--- src/rtl/io_exchange_port_if.sv ---
// io_exchange_port_if: host/core handshake and data signals of io_exchange_port
interface io_exchange_port_if #(parameter int DATA_W = 16);
  logic [DATA_W-1:0] host_in_data;
  logic              host_in_valid;
  logic              host_in_ready;
  logic [DATA_W-1:0] IOIn;
  logic              core_in_rd;
  logic              core_in_empty;
  logic [DATA_W-1:0] core_out_data;
  logic              core_out_wr;
  logic              core_out_full;
  logic [DATA_W-1:0] host_out_data;
  logic              host_out_valid;
  logic              host_out_ready;
  logic              out_overrun;
  modport slave (
    input  host_in_data, host_in_valid, core_in_rd, core_out_data, core_out_wr, host_out_ready,
    output host_in_ready, IOIn, core_in_empty, core_out_full, host_out_data, host_out_valid, out_overrun
  );
  modport master (
    output host_in_data, host_in_valid, core_in_rd, core_out_data, core_out_wr, host_out_ready,
    input  host_in_ready, IOIn, core_in_empty, core_out_full, host_out_data, host_out_valid, out_overrun
  );
endinterface

--- src/rtl/io_exchange_port.sv ---
// io_exchange_port: host operand FIFO feeding core IOIn, plus result capture register returned to host.
// Define IO_EXCHANGE_HOLD_LAST_EN to keep the last popped operand on IOIn while the FIFO is empty.
module io_exchange_port #(
  parameter int DATA_W = 16,
  parameter int DEPTH  = 4
) (
  input logic CLK,
  input logic reset,
  io_exchange_port_if.slave bus
);
  localparam int AW = $clog2(DEPTH);
  typedef enum logic {OUT_IDLE, OUT_HOLD} state_t;
  logic [DATA_W-1:0] mem_q [DEPTH];
  logic [AW-1:0]     wr_q, rd_q;
  logic [AW:0]       cnt_q, cnt_d;
  logic              full_q, empty_q, push, pop;
  state_t            state_q, state_d;
  logic [DATA_W-1:0] out_q, out_d;
  logic              ovr_q, ovr_d;
  assign push  = bus.host_in_valid && !full_q;
  assign pop   = bus.core_in_rd && !empty_q;
  assign cnt_d = cnt_q + (AW+1)'(push) - (AW+1)'(pop);
  always_ff @(posedge CLK)
    if (push) mem_q[wr_q] <= bus.host_in_data;
  // full/empty kept as registers so the status outputs have no input-to-output path
  always_ff @(posedge CLK or posedge reset)
    if (reset) begin
      wr_q    <= '0;
      rd_q    <= '0;
      cnt_q   <= '0;
      full_q  <= 1'b0;
      empty_q <= 1'b1;
    end else begin
      wr_q    <= wr_q + AW'(push);
      rd_q    <= rd_q + AW'(pop);
      cnt_q   <= cnt_d;
      full_q  <= cnt_d == (AW+1)'(DEPTH);
      empty_q <= cnt_d == '0;
    end
`ifdef IO_EXCHANGE_HOLD_LAST_EN
  logic [DATA_W-1:0] last_q;
  always_ff @(posedge CLK or posedge reset)
    if (reset) last_q <= '0;
    else if (pop) last_q <= mem_q[rd_q];
  assign bus.IOIn = empty_q ? last_q : mem_q[rd_q];
`else
  assign bus.IOIn = empty_q ? '0 : mem_q[rd_q];
`endif
  assign bus.host_in_ready = !full_q;
  assign bus.core_in_empty = empty_q;
  always_ff @(posedge CLK or posedge reset)
    if (reset) begin
      state_q <= OUT_IDLE;
      out_q   <= '0;
      ovr_q   <= 1'b0;
    end else begin
      state_q <= state_d;
      out_q   <= out_d;
      ovr_q   <= ovr_d;
    end
  // a write while holding an unaccepted word is dropped and flagged
  always_comb begin
    state_d = state_q;
    out_d   = out_q;
    ovr_d   = ovr_q;
    if (state_q == OUT_IDLE) begin
      state_d = bus.core_out_wr ? OUT_HOLD : OUT_IDLE;
      out_d   = bus.core_out_wr ? bus.core_out_data : out_q;
    end else if (bus.host_out_ready) begin
      state_d = bus.core_out_wr ? OUT_HOLD : OUT_IDLE;
      out_d   = bus.core_out_wr ? bus.core_out_data : out_q;
    end else begin
      ovr_d   = ovr_q | bus.core_out_wr;
    end
  end
  assign bus.host_out_valid = state_q == OUT_HOLD;
  assign bus.core_out_full  = state_q == OUT_HOLD;
  assign bus.host_out_data  = out_q;
  assign bus.out_overrun    = ovr_q;
endmodule
--- src/flat_wrapper.sv ---
// flat-port wrapper written by rule: the top's interface ports become plain ports
module io_exchange_port_flat 
#(
  parameter int DATA_W = 16,
  parameter int DEPTH  = 4
)
  (CLK, reset, bus_host_in_data, bus_host_in_valid, bus_core_in_rd, bus_core_out_data, bus_core_out_wr, bus_host_out_ready, bus_host_in_ready, bus_IOIn, bus_core_in_empty, bus_core_out_full, bus_host_out_data, bus_host_out_valid, bus_out_overrun);
  io_exchange_port_if #(.DATA_W(DATA_W)) bus_i ();
  input logic CLK;
  input logic reset;
  input wire logic [$bits(bus_i.host_in_data)-1:0] bus_host_in_data;
  input wire logic [$bits(bus_i.host_in_valid)-1:0] bus_host_in_valid;
  input wire logic [$bits(bus_i.core_in_rd)-1:0] bus_core_in_rd;
  input wire logic [$bits(bus_i.core_out_data)-1:0] bus_core_out_data;
  input wire logic [$bits(bus_i.core_out_wr)-1:0] bus_core_out_wr;
  input wire logic [$bits(bus_i.host_out_ready)-1:0] bus_host_out_ready;
  output wire logic [$bits(bus_i.host_in_ready)-1:0] bus_host_in_ready;
  output wire logic [$bits(bus_i.IOIn)-1:0] bus_IOIn;
  output wire logic [$bits(bus_i.core_in_empty)-1:0] bus_core_in_empty;
  output wire logic [$bits(bus_i.core_out_full)-1:0] bus_core_out_full;
  output wire logic [$bits(bus_i.host_out_data)-1:0] bus_host_out_data;
  output wire logic [$bits(bus_i.host_out_valid)-1:0] bus_host_out_valid;
  output wire logic [$bits(bus_i.out_overrun)-1:0] bus_out_overrun;
  assign bus_i.host_in_data = bus_host_in_data;
  assign bus_i.host_in_valid = bus_host_in_valid;
  assign bus_i.core_in_rd = bus_core_in_rd;
  assign bus_i.core_out_data = bus_core_out_data;
  assign bus_i.core_out_wr = bus_core_out_wr;
  assign bus_i.host_out_ready = bus_host_out_ready;
  assign bus_host_in_ready = bus_i.host_in_ready;
  assign bus_IOIn = bus_i.IOIn;
  assign bus_core_in_empty = bus_i.core_in_empty;
  assign bus_core_out_full = bus_i.core_out_full;
  assign bus_host_out_data = bus_i.host_out_data;
  assign bus_host_out_valid = bus_i.host_out_valid;
  assign bus_out_overrun = bus_i.out_overrun;
  io_exchange_port #(.DATA_W(DATA_W), .DEPTH(DEPTH)) u_core (.CLK(CLK), .reset(reset), .bus(bus_i));
endmodule
--- config.mk ---
export PLATFORM = asap7
export DESIGN_NAME = io_exchange_port_flat
export DESIGN_NICKNAME = d
export VERILOG_FILES = /design/src/rtl/io_exchange_port_if.sv /design/src/rtl/io_exchange_port.sv /design/src/flat_wrapper.sv
export SDC_FILE = /design/constraint.sdc
export NUM_CORES = 1
export LEC_CHECK = 0
export BUFFER_PORTS_ARGS = -buffer_cell BUFx2_ASAP7_75t_R
export CORE_MARGIN = 1.2
export CORE_UTILIZATION = 30
export CORNER = WC
export CTS_CLUSTER_SIZE = 8
export DETAILED_ROUTE_END_ITERATION = 12
export GPL_TIMING_DRIVEN = 1
export MAX_ROUTING_LAYER = M5
export PLACE_DENSITY = 0.48
export SETUP_SLACK_MARGIN = 30.0
export SLEW_MARGIN = 20
export SYNTH_ARGS = -nofsm -noshare
export SYNTH_HDL_FRONTEND = slang
export SYNTH_SLANG_ARGS = --single-unit
--- constraint.sdc ---
# times in ps, capacitances in fF
create_clock -name CLK -period 728 [get_ports CLK]
set_input_delay 36.4 -clock CLK [delete_from_list [all_inputs] [get_ports CLK]]
set_output_delay 36.4 -clock CLK [all_outputs]
set_load 0.5 [all_outputs]
==> results of run 1 <==
## worst max path at each step
stage	to	slack (ps)	depth (start not counted)
after global routing	bus_IOIn[14]	76	4
after CTS	bus_IOIn[13]	97	4
final	bus_IOIn[14]	109	4
after global placement	bus_IOIn[14]	217	4
after detailed placement	bus_IOIn[14]	211	4
after floorplan	u_core.bus.core_in_empty$_DFF_PP1_	272	9
## per-stage QoR
| step | total power, µW | hold slack [ps] |
|---|---|---|
| finish | 594 | 5.80 |
| global placement | 514 | 76.9 |
| detailed placement | 515 | 76.8 |
| CTS | 597 | 0.767 |
| global route | 622 | 2.25 |
| floorplan | 475 | 47.0 |
## synthesized netlist by cell type, types with 3 or more instances
cell | count | area [µm²]
AND4x2 | 3 | 0.350
INVx1 | 57 | 2.49
DFFASRHQNx1 | 27 | 10.2
XNOR2x2 | 5 | 0.802
OA211x2 | 32 | 3.73
DFFHQNx1 | 64 | 18.7
NOR2x1 | 66 | 5.77
BUFx2 | 13 | 0.948
NAND2x1 | 50 | 4.37
AO21x2 | 23 | 2.35
BUFx3 | 3 | 0.262
BUFx6f | 9 | 1.31
AO21x1 | 42 | 3.67
OA21x2 | 33 | 3.37
## report_power, final
group | switching, µW | leakage (µW) | internal [µW]
Clock | 40.6 | 0.0355 | 36.2
Combinational | 108 | 0.489 | 163
Sequential | 41.2 | 0.264 | 204
## metal layers
metal  up-vias  part of all wire, %  track usage [%]
M1        1744                    -                -
M2        2231                   43             12.2
M3         156                   47             10.4
M4          66                  4.4             1.18
M5           0                  5.7             2.88
M6           0                    0                -
M7           -                    0                -
## area by class of cell
cell class              count  area (µm²)
flip-flops and latches     91        28.9
multi-input cells         265        25.8
repair buffers            168        12.7
inverters                  59        2.62
well taps                 104        3.03
clock buffers              13        1.71
tie cells                  27        1.18
fillers                  1005         122
clock inverters             3       0.510
## worst max-delay path: stages, from the launching register on
cell	delay [ps]
DFFASRHQNx1	186
INVx1	127
OA211x2	105
OA21x2	39
BUFx2	29
## sequential cells by signal, indices dropped and copies added (netlist names)
signal                    flops
u_core.wr_q                   2
u_core.cnt_q                  3
u_core.bus.core_in_empty      1
u_core.bus.host_out_data     16
u_core.full_q                 1
u_core.rd_q                   2
u_core.bus.out_overrun        1
u_core.mem_q                 64
u_core.bus.core_out_full      1
## kinds of logic after synthesis
| group | count (synthesis) | share of synthesized area, % |
|---|---|---|
| compound gates | 131 | 21.9 |
| xor+xnor | 7 | 1.90 |
| fa+ha+maj | 1 | 0.337 |
| buf+inv | 87 | 9.54 |
| flops | 91 | 47.7 |
| other cells | 1 | 0.0723 |
| simple gates | 126 | 18.5 |
## what timing repair did
| action | in CTS | in global routing |
|---|---|---|
| setup endpoints to repair | 0 | 0 |
| setup buffers | 0 | 0 |
| hold buffers | 83 | 3 |
| hold endpoints to repair | 108 | 4 |
==> results.md, run 1 <==
* Post-synthesis register bit count at 91
* Final hold viol count at 0
* Max transition margin at 25.9%
* Seq/Total Area, Yosys at 47.7%
* Number of DRC markers in iteration 0 at 69
* Grt ovf at 0
* Final slew viol count at 0
* Total GRT Usage at 7.05%
* WL M4 at 53 µm
* CTS root buffer: BUFx4
* Routed WL at 1200 µm
* Avg Cell Area, Syn at around 0.14 µm²
* Post-Place Cells at 624
* R2R depth at 5
* Pwr per Cell Area at 7770 nW/µm²
* R2r setup slk at 270 ps
* Util after Layout at 38.5%
* Worst Path Max Fanout at 18
* Synthesized instance count at ~440
* Leakage at 0.788 µW
* Setup crit start: u_core.rd_q[1]$_DFF_PP0_
* Worst r2r src: u_core.wr_q[0]$_DFF_PP0_
* FFs w/ async S/R, synth at around 30%
* Share of cells above drive strength 1 at 46.0%
* DP Wirelength at 765 µm
* F_max at 1620 MHz
* Min Tclk post-route at around 620 ps
* Num CTS Buffers at 9
* Worst Path Required at 692 ps
* Critical R2R Capture: u_core.mem_q[3][3]$_DFFE_PP_
* Rows at 52
* Commonest cells after routing, fill and taps aside: BUFx2, NOR2x1, DFFHQNx1
* Max-cap viol count at 0
* Final worst-path cycle share at 85.0%
* Initial Util at 30.5%
* Detailed Routing Iterations Pass 1 at 3
* Chip width at between 15 and 20 µm
* Min-delay worst type: in2async
* Crit path DAT at slightly below 600 ps
* # setup viols final at 0
* PnR worst setup slack at 109 ps
* Clk sinks at 91
* # diodes at 0
* Max clock buf depth at 2
* Core area at 199 µm²
* Vias at 4197
* CP Capture Type: output pin
* IO Port Bufs at 74
* Die Ht at 16.6 µm
* First-pass GRT wire length at 1930 µm
* Commonest non-fill, non-tap cell in the layout: BUFx2
* CTS tree: done
* Clock Skew at 6.21 ps
* Peak VDD IR at 1.58 mV
* Num ports at 75
* Setup tns final at 0 ps
* Worst slew pin tran at 237 ps
* Final instance area at 76.5 µm²
* Setup WS pre-CTS at 211 ps
* Total Die Area at 276 µm²
* Startpoint Class: register
* DRT M2 WL at slightly above 500 µm
* Outcome: completed
* H-tree depth at 3
* YS warnings at 1
* Final #Nets at 660
* RSZ-0062 raised after global routing: no
* DR WL M3 at 562 µm
* Worst skew pair latency at 94 ps
* Pin count of the biggest net entering global routing at 67
* Non-filler cells, final at 730
* Drt via density at roughly 5.7
* CTS resizes at 0
* Clk slew on worst S/H paths at 45 ps
* Gpl congestion at 0.545
* Vias in the first global route at 4080
* Post-route ant nets at 0
* Primary FF master, synth: DFFHQNx1
* Post-synthesis cell type count at 28
* Setup CP Type: reg2out
* Mapped Area at 60.5 µm²
* DR WL/cell at 1.65 µm
* Dpl cell area at 67.3 µm²
* Area delta synth->final at 26.4%
* # DRC at 0
No activity file was read; power rests on OpenSTA's default activity.
==> run 2: changes to the inputs <==
- MAX_ROUTING_LAYER: M5 -> unset
==> results.md, run 2 (synthesized netlist as in run 1, its figures left out) <==
* RSZ-0062 raised after global routing: no (unchanged)
* # DRC at 0 (unchanged)
* Vias at 4193 (was 4197)
* Grt ovf at 0 (unchanged)
* Final slew viol count at 0 (unchanged)
* Commonest non-fill, non-tap cell in the layout: BUFx2 (unchanged)
* Worst Path Required at 692 ps (about the same)
* CP Capture Type: output pin (unchanged)
* Area delta synth->final at 26.7% (was 26.4%)
* Final hold viol count at 0 (unchanged)
* Worst r2r src: u_core.bus.core_in_empty$_DFF_PP1_ (was u_core.wr_q[0]$_DFF_PP0_)
* Clock Skew at 6.24 ps (was 6.21 ps)
* Post-route ant nets at 0 (unchanged)
* GR Util M2 at 12.2% (about the same)
* Worst skew pair latency at 95 ps (was 94 ps)
* DR WL/cell at 1.65 µm (about the same)
* Max clock buf depth at 2 (unchanged)
* Critical R2R Capture: u_core.bus.core_in_empty$_DFF_PP1_ (was u_core.mem_q[3][3]$_DFFE_PP_)
* Total GRT Usage at 5.41% (was 7.05%)
* Setup tns final at 0 ps (unchanged)
* Initial Util at 30.5% (unchanged)
* H-tree depth at 3 (unchanged)
* Most flop-heavy register: u_core.mem_q (unchanged)
* GR Util M4 at 1.36% (was 1.18%)
* Final worst-path cycle share at 85.3% (was 85.0%)
* Num CTS Buffers at 9 (unchanged)
* Final #Nets at 659 (was 660)
* Slowest stage delay, CP at 184 ps (was 186 ps)
* Leakage at 0.799 µW (was 0.788 µW)
* M3 Resource Use GR at 10.3% (was 10.4%)
* Worst slew pin tran at 237 ps (about the same)
* # diodes at 0 (unchanged)
* Num ports at 75 (unchanged)
* Max-cap viol count at 0 (unchanged)
* Post-Place Cells at 624 (unchanged)
* First-pass GRT wire length at 1910 µm (was 1930 µm)
* CTS root buffer: BUFx4 (unchanged)
* Pwr per Cell Area at 7820 nW/µm² (was 7770 nW/µm²)
* IO Port Bufs at 74 (unchanged)
* Min-delay worst type: in2async (unchanged)
* # setup viols final at 0 (unchanged)
* Max transition margin at 25.9% (about the same)
* Setup CP Type: reg2out (unchanged)
* Die Ht at 16.6 µm (unchanged)
* Max FFs per register at 64 (unchanged)
* Share of cells above drive strength 1 at 45.9% (was 46.0%)
* Routed WL at 1200 µm (about the same)
* Worst Path Max Fanout at 18 (unchanged)
* Outcome: completed (unchanged)
* FILL cells at 1023 (was 1005)
* Non-filler cells, final at 729 (was 730)
* Core area at 199 µm² (unchanged)
* Total Die Area at 276 µm² (unchanged)
* Number of DRC markers in iteration 0 at 61 (was 69)
* Min Tclk post-route at 621 ps (was 619 ps)
* Vias in the first global route at 4013 (was 4080)
* DP Wirelength at 766 µm (was 765 µm)
* CTS tree: done (unchanged)
* Chip width at 16.6 µm (unchanged)
* Pin count of the biggest net entering global routing at 67 (unchanged)
* Peak VDD IR at 1.84 mV (was 1.58 mV)
* Clk slew on worst S/H paths at 44 ps (was 45 ps)
* Detailed Routing Iterations Pass 1 at 3 (unchanged)
* Drt via density at 5.75 (about the same)
* Crit path DAT at 584 ps (was 583 ps)
* Rows at 52 (unchanged)
* Commonest cells after routing, fill and taps aside: BUFx2, NOR2x1, DFFHQNx1 (unchanged)
* Gpl congestion at 0.513 (was 0.545)
* Startpoint Class: register (unchanged)
* Clk sinks at 91 (unchanged)
* CP max-delay cell: DFFASRHQNx1 (unchanged)
* R2R depth at 8 (was 5)
* F_max at 1610 MHz (was 1620 MHz)
* Crit-path cells: INVx1 > OA211x2 > OA21x2 > BUFx2 (unchanged)
* R2r setup slk at 285 ps (was 270 ps)
* CTS resizes at 0 (unchanged)
* Busiest grt layer: M2 (unchanged)
run 2: changes by cell type in the layout (fill, tap and decap cells not counted):
| cell | change |
|---|---|
| BUFx2 | -3 |
| BUFx10 | +2 |
| INVx5 | +2 |
| BUFx6f | -1 |
| INVx3 | -1 |
run 2: how the worst max path moves through the flow:
stage | to | from | slack, ps
finish | bus_IOIn[13] | u_core.rd_q[1]$_DFF_PP0_ | 107
global route | bus_IOIn[13] | u_core.rd_q[1]$_DFF_PP0_ | 72
CTS | bus_IOIn[13] | u_core.rd_q[1]$_DFF_PP0_ | 92
detailed placement | bus_IOIn[12] | u_core.rd_q[1]$_DFF_PP0_ | 207
global placement | bus_IOIn[13] | u_core.rd_q[1]$_DFF_PP0_ | 217
floorplan | u_core.bus.core_in_empty$_DFF_PP1_ | u_core.bus.core_in_empty$_DFF_PP1_ | 272
run 2: final cells by class:
type                            instances  area, µm²  area share, %
Timing Repair Buffer                  167       12.8           16.7
Clock buffer                           12       1.68           2.19
Tap cell                              104       3.03           3.96
Clock inverter                          4      0.642          0.837
Inverter                               59       2.62           3.42
Tie cell                               27       1.18           1.54
Sequential cell                        91       28.9           37.7
Multi-Input combinational cell        265       25.8           33.7
run 2: report_power, final:
part	leakage [µW]	internal (µW)	switching (µW)
logic	0.496	164	109
registers	0.264	204	41.0
clock network	0.0384	37.8	42.8
total	0.799	406	193
run 2: critical path: cells and delay by family (launching register included):
kind	cells	cell delay [ps]
buffers and inverters	2	156
DFF	1	184
AOI/OAI and AO/OA	2	145
run 2: what timing repair did:
| action | CTS | global route |
|---|---|---|
| setup buffers | 0 | 0 |
| hold buffers | 80 | 3 |
| endpoints found under the hold margin | 108 | 4 |
run 2: through the flow:
stage	hold WS, ps	utilization [%]	power, µW	instance area (µm²)	setup slack (ps)
6_report	5.50	38.6	599	76.7	107
5_1_grt	3.81	38.6	627	76.7	71.6
4_1_cts	0.424	38.0	600	75.5	91.7
3_5_place_dp	76.9	33.9	515	67.3	207
3_3_place_gp	76.8	33.9	514	67.3	217
2_1_floorplan	47.0	-	475	61.7	272
run 2: routing by layer:
metal	wire length, µm	part of all wire [%]
M7	0	0
M6	0	0
M5	63	5.2
M4	63	5.2
M3	550	46
M2	525	44
==> run 3: changes to the inputs <==
- REMOVE_ABC_BUFFERS: unset -> 1
==> results.md, run 3 (synthesized netlist as in run 1, its figures left out) <==
* Pin count of the biggest net entering global routing at 67 (unchanged)
* Commonest non-fill, non-tap cell in the layout: BUFx2 (unchanged)
* Leakage at 0.772 µW (was 0.799 µW)
* Min Tclk post-route at 626 ps (was 621 ps)
* Num ports at 75 (unchanged)
* Final slew viol count at 0 (unchanged)
* DR WL/cell at 1.69 µm (was 1.65 µm)
* Clock Skew at 6.08 ps (was 6.24 ps)
* Final instance area at 75.9 µm² (was 76.7 µm²)
* Max FFs per register at 64 (unchanged)
* Peak VDD IR at 1.45 mV (was 1.84 mV)
* Chip width at 16.6 µm (unchanged)
* Worst slew pin tran at 237 ps (about the same)
* Number of DRC markers in iteration 0 at 76 (was 61)
* # diodes at 0 (unchanged)
* Slowest stage delay, CP at 181 ps (was 184 ps)
* Crit path DAT at 589 ps (was 584 ps)
* Total GRT Usage at 5.47% (was 5.41%)
* WL M4 at 52 µm (was 63 µm)
* Post-route ant nets at 0 (unchanged)
* CP Capture Type: output pin (unchanged)
* Max-cap viol count at 0 (unchanged)
* Grt ovf at 0 (unchanged)
* Min-delay worst type: in2reg (was in2async)
* Max transition margin at 26.1% (was 25.9%)
* Rows at 52 (unchanged)
* Clk slew on worst S/H paths at 42 ps (was 44 ps)
* Final #Nets at 654 (was 659)
* DRT M2 WL at 526 µm (was 525 µm)
* Pwr per Cell Area at 7750 nW/µm² (was 7820 nW/µm²)
* CP max-delay cell: DFFASRHQNx1 (unchanged)
* Commonest cells after routing, fill and taps aside: BUFx2, NOR2x1, DFFHQNx1 (unchanged)
* Initial Util at 30.5% (unchanged)
* Buf/Inv on CP at 2 (unchanged)
* DR WL M3 at 585 µm (was 550 µm)
* Worst Path Required at 692 ps (about the same)
* F_max at 1600 MHz (was 1610 MHz)
* Outcome: completed (unchanged)
* DP Wirelength at 771 µm (was 766 µm)
* Detailed Routing Iterations Pass 1 at 3 (unchanged)
* Max clock buf depth at 2 (unchanged)
* First-pass GRT wire length at 1940 µm (was 1910 µm)
* Final worst-path cycle share at 85.9% (was 85.3%)
* Die Ht at 16.6 µm (unchanged)
* Setup tns final at 0 ps (unchanged)
* Share of cells above drive strength 1 at 45.3% (was 45.9%)
* Dpl cell area at 67.3 µm² (about the same)
* CTS root buffer: BUFx4 (unchanged)
* Drt via density at 5.81 (was 5.75)
* RSZ-0062 raised after global routing: no (unchanged)
* CTS tree: done (unchanged)
* Routed WL at 1220 µm (was 1200 µm)
* Worst skew pair latency at 95 ps (about the same)
* Crit-path cells: INVx1 > OA211x2 > OA21x2 > BUFx2 (unchanged)
* Vias at 4206 (was 4193)
* Core area at 199 µm² (unchanged)
* FILL cells at 1010 (was 1023)
* Clk sinks at 91 (unchanged)
* Gpl congestion at 0.535 (was 0.513)
* CTS resizes at 0 (unchanged)
* Startpoint Class: register (unchanged)
* Setup CP Type: reg2out (unchanged)
* # setup viols final at 0 (unchanged)
* # DRC at 0 (unchanged)
* Vias in the first global route at 3999 (was 4013)
* Total Die Area at 276 µm² (unchanged)
* Worst Path Max Fanout at 18 (unchanged)
* Most flop-heavy register: u_core.mem_q (unchanged)
* Area delta synth->final at 25.5% (was 26.7%)
* Num CTS Buffers at 9 (unchanged)
* Final hold viol count at 0 (unchanged)
* CP top delay family: flip-flops (unchanged)
* IO Port Bufs at 74 (unchanged)
* H-tree depth at 3 (unchanged)
==> run 3: cell count changes in the layout (fill, tap and decap cells not counted) <==
cell	change
BUFx10	-1
BUFx2	-1
BUFx24	-1
BUFx4f	-3
BUFx5	-1
BUFx6f	+1
CKINVDCx5p33	+1
INVx1	+1
INVx2	-1
INVx4	+1
INVx5	-1
==> run 3: layout make-up <==
class / instances / area, µm² / area share (%)
Tap cell: 104 / 3.03 / 3.99
Multi-Input combinational cell: 265 / 25.8 / 34.0
Clock inverter: 5 / 0.948 / 1.25
Clock buffer: 11 / 1.20 / 1.57
Timing Repair Buffer: 162 / 12.3 / 16.1
Inverter: 59 / 2.61 / 3.44
Sequential cell: 91 / 28.9 / 38.1
Tie cell: 27 / 1.18 / 1.56
==> run 3: worst reg2reg max path: stages (launching register included) <==
cell and delay (ps):
DFFASRHQNx1 103, AND2x4 45, XNOR2x1 38, AND3x1 36, FAx1 36, XNOR2x2 64, XNOR2x2 45, INVx1 16
AND3x2 41
==> run 3: per-stage QoR <==
step                      total power (µW)  worst slack, ps  cells  utilization [%]  hold WS (ps)
after floorplan                        464              149    442                -          47.0
after global placement                 515              209    625             33.9          76.9
after detailed placement               516              204    625             33.9          77.0
after CTS                              590             88.4    716             37.7        0.0281
after global routing                   615             66.6    724             38.2         0.380
final                                  589              102    724             38.2          8.77
==> run 3: report_power, final <==
group | internal (µW) | switching [µW] | leakage [µW]
registers | 204 | 41.1 | 0.264
clock network | 26.9 | 43.2 | 0.0291
logic | 163 | 110 | 0.479
total | 394 | 194 | 0.772
==> run 3: path summary, 6_finish.rpt <==
kind | from | to | slack [ps] | depth (start not counted)
worst min register to register | u_core.bus.host_out_data[9]$_DFFE_PP0P_ | u_core.bus.host_out_data[9]$_DFFE_PP0P_ | 101 | 2
worst max register to register | u_core.bus.core_in_empty$_DFF_PP1_ | u_core.bus.core_in_empty$_DFF_PP1_ | 282 | 8
min in group asynchronous | reset | u_core.bus.host_out_data[10]$_DFFE_PP0P_ | 27 | 4
worst max-delay path | u_core.rd_q[1]$_DFF_PP0_ | bus_IOIn[12] | 102 | 4
worst min-delay path | bus_host_out_ready | u_core.bus.core_out_full$_DFF_PP0_ | 9 | 4
max in group asynchronous | reset | u_core.bus.core_in_empty$_DFF_PP1_ | 601 | 4
==> run 3: per-layer routing <==
layer	part of all wire, %	vias up	global-route usage (%)
M1	-	1732	-
M4	4.3	71	1.61
M5	4.7	0	2.36
M7	0	-	0
M2	43	2259	12.2
M3	48	144	10.6
M6	0	0	0
==> run 3: repair_timing <==
item | 4_1_cts | 5_1_grt
hold buffers | 75 | 4
hold endpoints to repair | 94 | 8
setup buffers | 0 | 0
